`config.mk`:
```
export PLATFORM = ihp-sg13g2
export DESIGN_NAME = spi_slave_rx
export DESIGN_NICKNAME = d
export VERILOG_FILES = /design/src/rtl/spi_slave_rx.sv
export SDC_FILE = /design/constraint.sdc
export NUM_CORES = 1
export LEC_CHECK = 0
export BUFFER_PORTS_ARGS = -buffer_cell sg13g2_buf_4
export CORE_MARGIN = 20
export CORE_UTILIZATION = 60
export DETAILED_ROUTE_END_ITERATION = 10
export MAX_ROUTING_LAYER = Metal4
export PLACE_DENSITY = 0.8
export SLEW_MARGIN = 15
export SYNTH_ARGS = -nofsm -noshare
export SYNTH_HDL_FRONTEND = slang
export SYNTH_SLANG_ARGS = --single-unit
```
`constraint.sdc`:
```
create_clock -name clk -period 2.3 [get_ports clk]
set_input_delay 0.345 -clock clk [delete_from_list [all_inputs] [get_ports clk]]
set_output_delay 0.345 -clock clk [all_outputs]
set_load 0.05 [all_outputs]
```
`src/rtl/spi_slave_rx.sv`:
```
// Slave-side receiver for the 12-bit LSB-first SPI link: synchronizes sclk/cs/mosi into clk,
// rebuilds each framed word and hands it to a valid/ready consumer with overrun/frame-error pulses.
`timescale 1ns/1ps
module spi_slave_rx #(
  parameter int DATA_W      = 12,
  parameter int SYNC_STAGES = 2,
  parameter int LEAD_IN     = 1
) (
  input  logic              clk,
  input  logic              rst,
  input  logic              sclk,
  input  logic              mosi,
  input  logic              cs,
  output logic [DATA_W-1:0] dout,
  output logic              dout_valid,
  input  logic              dout_ready,
  output logic              overrun,
  output logic              frame_err
);

  localparam int CNT_W   = (DATA_W > 1) ? $clog2(DATA_W) : 1;
  localparam int LEAD_W  = (LEAD_IN > 1) ? $clog2(LEAD_IN) : 1;
  localparam int FLUSH_W = $clog2(SYNC_STAGES + 1);

  localparam logic [CNT_W-1:0]   BIT_LAST   = CNT_W'(DATA_W - 1);
  localparam logic [LEAD_W-1:0]  LEAD_LAST  = LEAD_W'((LEAD_IN > 0) ? (LEAD_IN - 1) : 0);
  localparam logic [FLUSH_W-1:0] FLUSH_DONE = FLUSH_W'(SYNC_STAGES);

  typedef enum logic [1:0] {
    ST_IDLE  = 2'd0,
    ST_LEAD  = 2'd1,
    ST_SHIFT = 2'd2,
    ST_WAIT  = 2'd3
  } state_t;

  logic [SYNC_STAGES-1:0] sclk_sync_q;
  logic [SYNC_STAGES-1:0] cs_sync_q;
  logic [SYNC_STAGES-1:0] mosi_sync_q;
  logic                   sclk_prev_q;
  logic                   cs_prev_q;
  logic [FLUSH_W-1:0]     flush_q;
  logic                   armed_q;

  state_t                 state_q;
  logic [CNT_W-1:0]       bitcnt_q;
  logic [LEAD_W-1:0]      lead_q;
  logic [DATA_W-1:0]      shreg_q;
  logic                   done_q;
  logic                   frame_err_q;

  logic [DATA_W-1:0]      dout_q;
  logic [DATA_W-1:0]      dout_d;
  logic                   dout_valid_q;
  logic                   dout_valid_d;
  logic                   overrun_q;
  logic                   overrun_d;

  logic sclk_s;
  logic cs_s;
  logic mosi_s;
  logic sclk_fall_s;
  logic cs_fall_s;
  logic cs_rise_s;

  assign sclk_s      = sclk_sync_q[SYNC_STAGES-1];
  assign cs_s        = cs_sync_q[SYNC_STAGES-1];
  assign mosi_s      = mosi_sync_q[SYNC_STAGES-1];
  assign sclk_fall_s = sclk_prev_q & ~sclk_s;
  // A frame may only start once cs has been seen high after reset.
  assign cs_fall_s   = armed_q & cs_prev_q & ~cs_s;
  assign cs_rise_s   = ~cs_prev_q & cs_s;

  // Synchronizers, edge-detect flops and post-reset cs arming.
  always_ff @(posedge clk) begin
    if (rst) begin
      sclk_sync_q <= '0;
      cs_sync_q   <= '1;
      mosi_sync_q <= '0;
      sclk_prev_q <= 1'b0;
      cs_prev_q   <= 1'b1;
      flush_q     <= '0;
      armed_q     <= 1'b0;
    end else begin
      sclk_sync_q <= {sclk_sync_q[SYNC_STAGES-2:0], sclk};
      cs_sync_q   <= {cs_sync_q[SYNC_STAGES-2:0], cs};
      mosi_sync_q <= {mosi_sync_q[SYNC_STAGES-2:0], mosi};
      sclk_prev_q <= sclk_s;
      cs_prev_q   <= cs_s;
      if (flush_q != FLUSH_DONE) begin
        flush_q <= flush_q + FLUSH_W'(1);
      end else if (cs_s) begin
        armed_q <= 1'b1;
      end
    end
  end

  // Frame FSM: lead-in discard, LSB-first shifting, abort detection.
  always_ff @(posedge clk) begin
    if (rst) begin
      state_q     <= ST_IDLE;
      bitcnt_q    <= '0;
      lead_q      <= '0;
      shreg_q     <= '0;
      done_q      <= 1'b0;
      frame_err_q <= 1'b0;
    end else begin
      done_q      <= 1'b0;
      frame_err_q <= 1'b0;
      case (state_q)
        ST_IDLE: begin
          if (cs_fall_s) begin
            bitcnt_q <= '0;
            lead_q   <= '0;
            state_q  <= (LEAD_IN == 0) ? ST_SHIFT : ST_LEAD;
          end
        end
        ST_LEAD: begin
          if (cs_rise_s) begin
            frame_err_q <= 1'b1;
            state_q     <= ST_IDLE;
          end else if (sclk_fall_s) begin
            if (lead_q == LEAD_LAST) begin
              state_q <= ST_SHIFT;
            end else begin
              lead_q <= lead_q + LEAD_W'(1);
            end
          end
        end
        ST_SHIFT: begin
          if (cs_rise_s) begin
            frame_err_q <= 1'b1;
            bitcnt_q    <= '0;
            state_q     <= ST_IDLE;
          end else if (sclk_fall_s) begin
            shreg_q[bitcnt_q] <= mosi_s;
            if (bitcnt_q == BIT_LAST) begin
              bitcnt_q <= '0;
              done_q   <= 1'b1;
              state_q  <= ST_WAIT;
            end else begin
              bitcnt_q <= bitcnt_q + CNT_W'(1);
            end
          end
        end
        ST_WAIT: begin
          if (cs_rise_s) begin
            state_q <= ST_IDLE;
          end
        end
        default: begin
          state_q <= ST_IDLE;
        end
      endcase
    end
  end

  // Output port: load a finished word, or flag overrun if the last one is still unclaimed.
  always_comb begin
    dout_d       = dout_q;
    dout_valid_d = dout_valid_q;
    overrun_d    = 1'b0;
    if (done_q) begin
      if (!dout_valid_q || dout_ready) begin
        dout_d       = shreg_q;
        dout_valid_d = 1'b1;
      end else begin
        overrun_d = 1'b1;
      end
    end else if (dout_valid_q && dout_ready) begin
      dout_valid_d = 1'b0;
    end else begin
      dout_valid_d = dout_valid_q;
    end
  end

  // Output registers.
  always_ff @(posedge clk) begin
    if (rst) begin
      dout_q       <= '0;
      dout_valid_q <= 1'b0;
      overrun_q    <= 1'b0;
    end else begin
      dout_q       <= dout_d;
      dout_valid_q <= dout_valid_d;
      overrun_q    <= overrun_d;
    end
  end

  assign dout       = dout_q;
  assign dout_valid = dout_valid_q;
  assign overrun    = overrun_q;
  assign frame_err  = frame_err_q;

endmodule
```
==> results of run 1 <==
-- critical path, delay by kind of cell, from the launching register on --
family,cells,cell delay (ns)
flip-flops,1,0.19
buffers and inverters,1,0.15
AO/OA/AOI/OAI,1,0.12
AND/OR/NAND/NOR,3,0.54
-- per-layer routing --
metal	global-route usage, %	vias up
Metal2	16.2	536
Metal3	7.54	10
Metal4	0.137	0
Metal5	-	-
Metal1	-	817
-- cell type report --
| type | count | area [µm²] | area share [%] |
|---|---|---|---|
| multi-input combinational | 145 | 1430 | 31.8 |
| clock inverter | 3 | 16.3 | 0.362 |
| timing repair buffer | 33 | 385 | 8.52 |
| inverter | 3 | 16.3 | 0.362 |
| clock buffer | 9 | 131 | 2.90 |
| sequential | 45 | 2200 | 48.9 |
| tie | 45 | 327 | 7.24 |
-- logic make-up (layout without fill, tap and decap cells) --
kind of cell,after synthesis,count (layout),share of synthesized area (%)
and+or+nand+nor,103,103,24.8
DFF,45,45,58.9
AOI/OAI and AO/OA,29,29,7.32
buffers and inverters,13,48,2.62
muxes,12,12,5.82
other,1,45,0.194
xor gates and xnor gates,1,1,0.388
-- through the flow --
stage          std cells  hold WS (ns)
3_3_place_gp         271         0.250
2_1_floorplan        248         0.246
4_1_cts              283         0.245
5_1_grt              283         0.240
3_5_place_dp         271         0.256
6_report             283         0.254
-- cells in the mapped netlist (2+ instances only) --
cell      instances
nand2b_1          9
nand2b_2          2
mux2_1           12
inv_1             3
nand3b_1          2
nor2_1            8
o21ai_1           9
nor2b_1          25
or2_1             5
and2_1            3
nor4_2            4
a21oi_1          17
nand2_1          39
nor3_1            4
buf_1             8
dfrbpq_1         45
-- cells in the final DEF, fill, tap and decap left out, types with 6 or more instances in the layout --
cell,instances
dfrbpq_1,45
tiehi,45
nand2_1,39
buf_4,29
nor2b_1,25
a21oi_1,17
buf_1,13
mux2_1,12
nand2b_1,9
o21ai_1,9
nor2_1,8
inv_1,6
-- path summary, 6_finish.rpt --
check / start / endpoint
setup / recovery: sclk_sync_q[1]$_SDFF_PP0_ / bitcnt_q[3]$_SDFFE_PP0P_
hold / removal: rst / mosi_sync_q[1]$_SDFF_PP0_
setup reg to reg: sclk_sync_q[1]$_SDFF_PP0_ / bitcnt_q[3]$_SDFFE_PP0P_
hold reg to reg: mosi_sync_q[0]$_SDFF_PP0_ / mosi_sync_q[1]$_SDFF_PP0_
-- power groups by stage --
stage          registers (mW)  clock network, mW  logic [mW]
4_1_cts                  1.07              0.321      0.0420
3_5_place_dp             1.09                  0      0.0419
2_1_floorplan            1.09                  0      0.0315
5_1_grt                  1.07              0.350      0.0488
3_3_place_gp             1.09                  0      0.0408
6_report                 1.07              0.309      0.0427
-- flip-flops by register name, summed over array words and instances, names as in the netlist, 2 cells and up --
name	flops
bitcnt_q	4
cs_sync_q	2
dout	12
flush_q	2
mosi_sync_q	2
sclk_sync_q	2
shreg_q	12
state_q	2
==> impl_metrics.csv, run 1 <==
group,metric,value,unit
detailed_routing,wl_metal4,69,µm
synthesis,synth_top_cell_by_area,"dfrbpq_1",
detailed_routing,first_pass_iters,4,
synthesis,synth.area.top_cells,"dfrbpq_1, nand2_1, nor2b_1, mux2_1, a21oi_1",
pwr,p_leak,113,nW
cts,cts_buffers,9,
placement,dp_hpwl,4020,µm
critical_path,r2r_cells,5,
synthesis,yosysTopAreaCellShare,58.9,%
detailed_routing,maxUsedRoutingLayer,"Metal4",
timing,worst_pin_slew,0.202,ns
timing,min_period_over_period,49.2,%
floorplanning,nWellTaps,0,
detailed_routing,vias,1363,
timing,slew_headroom,91.9,%
cts,cts_sinks,45,
cts,ctsLongestPathBuffers,2,
floorplanning,die_area,14200,µm²
placement,io_buffers,20,
timing,worst_slack,1.17,ns
floorplanning,die_h,119,µm
layout,syn_to_final_growth,20.6,%
worst_hold_path,holdPathStages,2,
detailed_routing,metal3RoutedLength,1880,µm
detailed_routing,totalWireLength,5070,µm
placement,globalplace.congestion,0.581,
floorplanning,io_pins,21,
pwr,p_int,1.23,mW
pwr,power.total,1.43,mW
synthesis,ys.flop_type,"dfrbpq_1",
cts,clkTransAtPathRegs,0.04,ns
global_route,grt_pass1_vias,1491,
synthesis,synth_warnings,1,
synthesis,ys_seq_area_share,58.9,%
cts,hold_buffers,0,
critical_path,cp_cell_sequence,"nand2b_2 > buf_1 > nor4_2 > nand2b_1 > o21ai_1",
timing,skew,0.00511,ns
floorplanning,core_area,5950,µm²
cts,ctsResizeCount,0,
detailed_routing,drt-initial-drc-count,56,
outcome,status,"finished, final reports clean",
floorplanning,rows,20,
pwr,p_sw,192,µW
timing,hold_viol,0,
job,cap_violations,0,
critical_path,startpoint_type,"flip-flop",
synthesis,synth_cell_types,25,
critical_path,cp_slowest_cell,"nor4_2",
timing,tns,0,ns
timing,period_minus_slack,1.13,ns
global_route,grt_pass1_wl,8840,µm
layout,drive_gt1_share,12.7,%
pwr,power_frac_clock,21.7,%
pwr,p_per_area,316,nW/µm²
synthesis,ys_ff_latch,45,
pwr,ir_drop,1500,µV
critical_path,critPathKind,"reg -> reg",
floorplanning,start_util,62.9,%
critical_path,cp.arrival,1.22,ns
detailed_routing,wl_metal2,3120,µm
synthesis,syn_area,3740,µm²
cts,htree_levels,3,
detailed_routing,viasPerCell,4.82,
detailed_routing,wl_per_cell,17.9,µm
timing,rsz0062_at_grt,"no",
timing,setup_violations,0,
layout,fill_cells,262,
layout,final_area,4510,µm²
pwr,swShare,13.5,%
critical_path,cp_max_fo,6,
global_route,gr-usage-all-layers,7.93,%
global_route,grt_max_degree,9,
critical_path,max_stage_delay,0.22,ns
cts,insertion_delay,0.23,ns
worst_hold_path,hold_path.class,"in -> reg",
timing,drv_slew,0,
timing,drv_fanout,0,
layout,final_core_util,75.8,%
floorplanning,fp.dieW,119,µm
critical_path,rrSetupSlack,1.17,ns
cts,cts_setup_buffers,0,
cts,clockRootBuffer,"buf_4",
layout,diodes,0,
cts,cts_tree,"built",
pwr,p_seq_share,75.3,%
global_route,grt_overflow,0,
placement,pre_cts_ws,1.01,ns
critical_path,cp_data_required_time,2.39,ns
pwr,combPwrFrac,3.0,%
placement,dpl-instance-area,4370,µm²
layout,nets,288,
synthesis,syn_inst,204,
critical_path,endpoint_kind,"flip-flop",
synthesis,avgSynthCellArea,18.3,µm²
global_route,antenna_found_initial,0,
detailed_routing,postRouteAntennaNets,0,
detailed_routing,route.detailed.drc,0,
timing,max_freq,0.884,GHz
(Power assumes the default switching activity.)
==> run 2, diff against run 1 <==
CORE_UTILIZATION = 52   (was 60)
PLACE_DENSITY = 0.73   (was 0.8)
clock period = 0.98 ns   (was 2.3 ns; I/O delays follow)
==> impl_metrics.csv, run 2 (synthesis gave the netlist of run 1 again) <==
group,metric,value,unit
outcome,status,"finished, final reports clean",
floorplanning,fp.dieW,125,µm
layout,multi_input_area,1440,µm²
global_route,grt_max_degree,9,
critical_path,cp.buffers_inverters,1,
floorplanning,rows,21,
detailed_routing,totalWireLength,5120,µm
layout,fill_cells,332,
timing,rsz0062_at_grt,"no",
floorplanning,die_h,125,µm
cts,cts_buffers,9,
timing,setup_violations,0,
pwr,p_per_area,729,nW/µm²
timing,drv_slew,0,
detailed_routing,route.detailed.drc,0,
layout,diodes,0,
placement,io_buffers,20,
global_route,grt_pass1_wl,8470,µm
critical_path,cp.arrival,1.01,ns
placement,dp_hpwl,3980,µm
critical_path,cp_data_required_time,1.09,ns
floorplanning,io_pins,21,
worst_hold_path,hold_path.class,"in -> reg",
critical_path,max_stage_delay,0.25,ns
global_route,grt_pass1_vias,1496,
detailed_routing,viasPerCell,4.90,
critical_path,cp_slowest_cell,"dfrbpq_1",
cts,cts_tree,"built",
layout,seq_area,2210,µm²
timing,min_period_over_period,91.6,%
layout,final_core_util,68.8,%
cts,clockRootBuffer,"buf_4",
critical_path,cp_cell_sequence,"nand2_2 > nor4_2 > nand2b_1 > buf_1 > nor2_1",
layout,nets,297,
timing,skew,0.00575,ns
detailed_routing,postRouteAntennaNets,0,
placement,pre_cts_ws,0.0452,ns
global_route,gr-usage-all-layers,6.88,%
cts,insertion_delay,0.23,ns
timing,drv_fanout,0,
detailed_routing,wl_per_cell,17.5,µm
detailed_routing,vias,1431,
timing,worst_pin_slew,0.228,ns
timing,worst_slack,0.0827,ns
global_route,antenna_found_initial,0,
placement,numPlacedInstances,278,
critical_path,cp_max_fo,7,
cts,htree_levels,3,
floorplanning,start_util,55.8,%
critical_path,critPathTopFamily,"simple AND/OR/NAND/NOR gates",
layout,syn_to_final_growth,23.3,%
layout,final_cell_mix,"tiehi, dfrbpq_1, nand2_1",
floorplanning,nWellTaps,0,
cts,cts_sinks,45,
floorplanning,die_area,15600,µm²
placement,globalplace.congestion,0.584,
job,cap_violations,0,
layout,fin_cells,292,
timing,hold_viol,0,
timing,max_freq,1.11,GHz
critical_path,startpoint_type,"flip-flop",
global_route,grt_overflow,0,
cts,ctsLongestPathBuffers,2,
cts,clkTransAtPathRegs,0.05,ns
critical_path,endpoint_kind,"flip-flop",
timing,fin_worst_hold_slack,0.0676,ns
timing,period_minus_slack,0.897,ns
floorplanning,core_area,6710,µm²
detailed_routing,drt-initial-drc-count,66,
layout,drive_gt1_share,15.8,%
critical_path,critPathKind,"reg -> reg",
detailed_routing,first_pass_iters,4,
layout,final_common_cell,"tiehi",
pwr,ir_drop,3300,µV
pwr,p_leak,152,nW
timing,tns,0,ns
timing,slew_headroom,90.9,%
run 2: metal layers:
layer | track usage (%) | vias up | wire length, µm
Metal3 | 7.37 | 8 | 2050
Metal1 | - | 838 | -
Metal2 | 13.1 | 585 | 3030
Metal4 | 0 | 0 | 38
Metal5 | - | - | 0
run 2: metrics by stage:
step                total power, mW  area, µm²
finish                         3.36       4620
global route                   3.49       4620
CTS                            3.39       4590
detailed placement             2.66       4440
global placement               2.65       4440
floorplan                      2.62       4060
run 2: final cells by class:
class                           instances  area share (%)
Inverter                                3           0.354
Timing Repair Buffer                   42            10.3
Clock buffer                            9            2.83
Multi-Input combinational cell        145            31.3
Tie cell                               45            7.08
Clock inverter                          3           0.354
Sequential cell                        45            47.9
run 2: worst paths after layout:
check                             from  slack (ns)                         to  depth (start not counted)
min                               mosi        0.07  mosi_sync_q[0]$_SDFF_PP0_                          2
max           bitcnt_q[1]$_SDFFE_PP0P_        0.08          done_q$_SDFF_PP0_                          5
min reg2reg  mosi_sync_q[0]$_SDFF_PP0_        0.26  mosi_sync_q[1]$_SDFF_PP0_                          1
max reg2reg   bitcnt_q[1]$_SDFFE_PP0P_        0.08          done_q$_SDFF_PP0_                          5
run 2: repair_timing:
item / CTS / global route
gates resized for setup: 0 / 5
hold buffers: 0 / 0
setup buffers: 0 / 2
setup endpoints to repair: 0 / 12
run 2: power by group:
part           internal [mW]  total [mW]  switching, mW
combinational         0.0493       0.107         0.0577
clock                  0.346       0.736          0.390
sequential              2.51        2.52         0.0125
==> run 3, diff against run 2 <==
CORE_UTILIZATION = 53   (was 52)
CTS_BUF_LIST = sg13g2_buf_4   (was default)
PLACE_DENSITY = 0.74   (was 0.73)
==> impl_metrics.csv, run 3 (synthesis gave the netlist of run 1 again) <==
group,metric,value,unit
pwr,combPwrFrac,3.1,%
detailed_routing,drt-initial-drc-count,82,
worst_hold_path,min_to,"sclk_sync_q[0]$_SDFF_PP0_",
timing,rsz0062_at_grt,"yes",
detailed_routing,viasPerCell,5.08,
cts,htree_levels,3,
pwr,swShare,13.4,%
layout,diodes,0,
worst_hold_path,holdPathStages,2,
floorplanning,start_util,56.5,%
timing,fin_worst_hold_slack,0.0672,ns
job,cap_violations,0,
floorplanning,nWellTaps,0,
critical_path,critPathTopFamily,"simple AND/OR/NAND/NOR gates",
floorplanning,die_h,124,µm
global_route,grt_max_degree,9,
detailed_routing,postRouteAntennaNets,0,
critical_path,reg2reg_from,"bitcnt_q[2]$_SDFFE_PP0P_",
critical_path,cp_max_fo,5,
timing,skew,0.00538,ns
worst_hold_path,hold_path.class,"in -> reg",
critical_path,startpoint_type,"flip-flop",
timing,hold_viol,0,
floorplanning,fp.dieW,124,µm
pwr,power.total,3.35,mW
pwr,p_sw,450,µW
layout,drive_gt1_share,14.6,%
cts,cts_sinks,45,
pwr,p_leak,144,nW
timing,min_period_over_period,92.2,%
critical_path,cp.buffers_inverters,0,
critical_path,cp_slowest_cell,"dfrbpq_1",
critical_path,critPathKind,"reg -> reg",
cts,clockRootBuffer,"buf_4",
timing,worst_pin_slew,0.227,ns
cts,ctsLongestPathBuffers,2,
detailed_routing,wl_per_cell,17.1,µm
critical_path,max_stage_delay,0.22,ns
floorplanning,core_area,6630,µm²
critical_path,cp_cell_sequence,"nand2b_1 > nor4_2 > nand2_1 > mux2_1",
global_route,grt_overflow,0,
pwr,p_per_area,723,nW/µm²
pwr,power_frac_clock,21.6,%
pwr,p_int,2.90,mW
global_route,gr-usage-all-layers,6.99,%
placement,dpl-instance-area,4450,µm²
outcome,status,"finished, final reports clean",
critical_path,startpoint,"bitcnt_q[2]$_SDFFE_PP0P_",
critical_path,r2r-end,"shreg_q[6]$_SDFFE_PP0P_",
detailed_routing,vias,1498,
floorplanning,die_area,15400,µm²
critical_path,rrSetupSlack,0.08,ns
global_route,grt_pass1_vias,1496,
layout,final_cell_mix,"tiehi, dfrbpq_1, nand2_1",
critical_path,cp.arrival,1.01,ns
pwr,ir_drop,6410,µV
worst_hold_path,holdCritStartpoint,"sclk",
floorplanning,io_pins,21,
detailed_routing,first_pass_iters,4,
cts,cts_tree,"built",
timing,max_freq,1.11,GHz
pwr,p_seq_share,75.3,%
timing,drv_slew,0,
cts,hold_buffers,0,
cts,insertion_delay,0.23,ns
layout,final_common_cell,"tiehi",
detailed_routing,totalWireLength,5050,µm
cts,clkTransAtPathRegs,0.04,ns
placement,io_buffers,20,
timing,setup_violations,0,
detailed_routing,route.detailed.drc,0,
layout,nets,300,
layout,final_area,4630,µm²
global_route,antenna_found_initial,0,
critical_path,cp_data_required_time,1.09,ns
floorplanning,rows,21,
placement,dp_hpwl,3960,µm
timing,period_minus_slack,0.903,ns
placement,globalplace.congestion,0.580,
cts,cts_buffers,9,
timing,slew_headroom,91.0,%
critical_path,r2r_cells,4,
critical_path,endpoint_kind,"flip-flop",
global_route,grt_pass1_wl,8520,µm
timing,drv_fanout,0,
layout,syn_to_final_growth,23.8,%
run 3: area by class of cell:
type / instances / area, µm²
Tie cell: 45 / 327
Timing Repair Buffer: 45 / 490
Sequential cell: 45 / 2210
Clock inverter: 3 / 16.3
Fill cell: 336 / 2000
Clock buffer: 9 / 131
Inverter: 3 / 16.3
Multi-Input combinational cell: 145 / 1440
run 3: power by group through the flow:
stage	clock [mW]	sequential, mW	combinational (mW)
global route	0.832	2.52	0.119
global placement	0	2.55	0.0980
floorplan	0	2.55	0.0740
finish	0.722	2.52	0.105
CTS	0.764	2.52	0.102
detailed placement	0	2.55	0.102
run 3: per-layer routing:
metal | track usage (%) | vias to the layer above | wire (µm)
Metal5 | - | - | 0
Metal4 | 0 | 0 | 153
Metal3 | 7.54 | 22 | 2060
Metal2 | 13.2 | 629 | 2830
Metal1 | - | 847 | -
run 3: worst max path at each step:
stage,end,cells after the start
3_5_place_dp,shreg_q[0]$_SDFFE_PP0P_,4
6_report,shreg_q[6]$_SDFFE_PP0P_,4
4_1_cts,shreg_q[0]$_SDFFE_PP0P_,4
3_3_place_gp,shreg_q[1]$_SDFFE_PP0P_,4
5_1_grt,bitcnt_q[3]$_SDFFE_PP0P_,4
2_1_floorplan,dout[10]$_SDFFE_PP0P_,5
run 3: per-stage QoR:
| stage | worst slack, ns | instances | setup TNS (ns) | utilization, % |
|---|---|---|---|---|
| 6_report | 0.0769 | 295 | 0 | 69.9 |
| 5_1_grt | -0.00221 | 295 | -0.00250 | 69.9 |
| 4_1_cts | 0.000163 | 292 | 0 | 69.3 |
| 3_5_place_dp | 0.0183 | 280 | 0 | 67.1 |
| 3_3_place_gp | 0.0455 | 280 | 0 | 67.1 |
| 2_1_floorplan | 0.0308 | 248 | 0 | - |
run 3: repair_timing:
action / 4_1_cts / 5_1_grt
resized for setup: 0 / 5
setup buffers: 0 / 3
setup endpoints to repair: 0 / 16
run 3: worst register-to-register path: cells and delay by family, from the launching register on:
kind | cells | stage delay [ns]
flops | 1 | 0.22
mux | 1 | 0.14
simple gates | 3 | 0.43
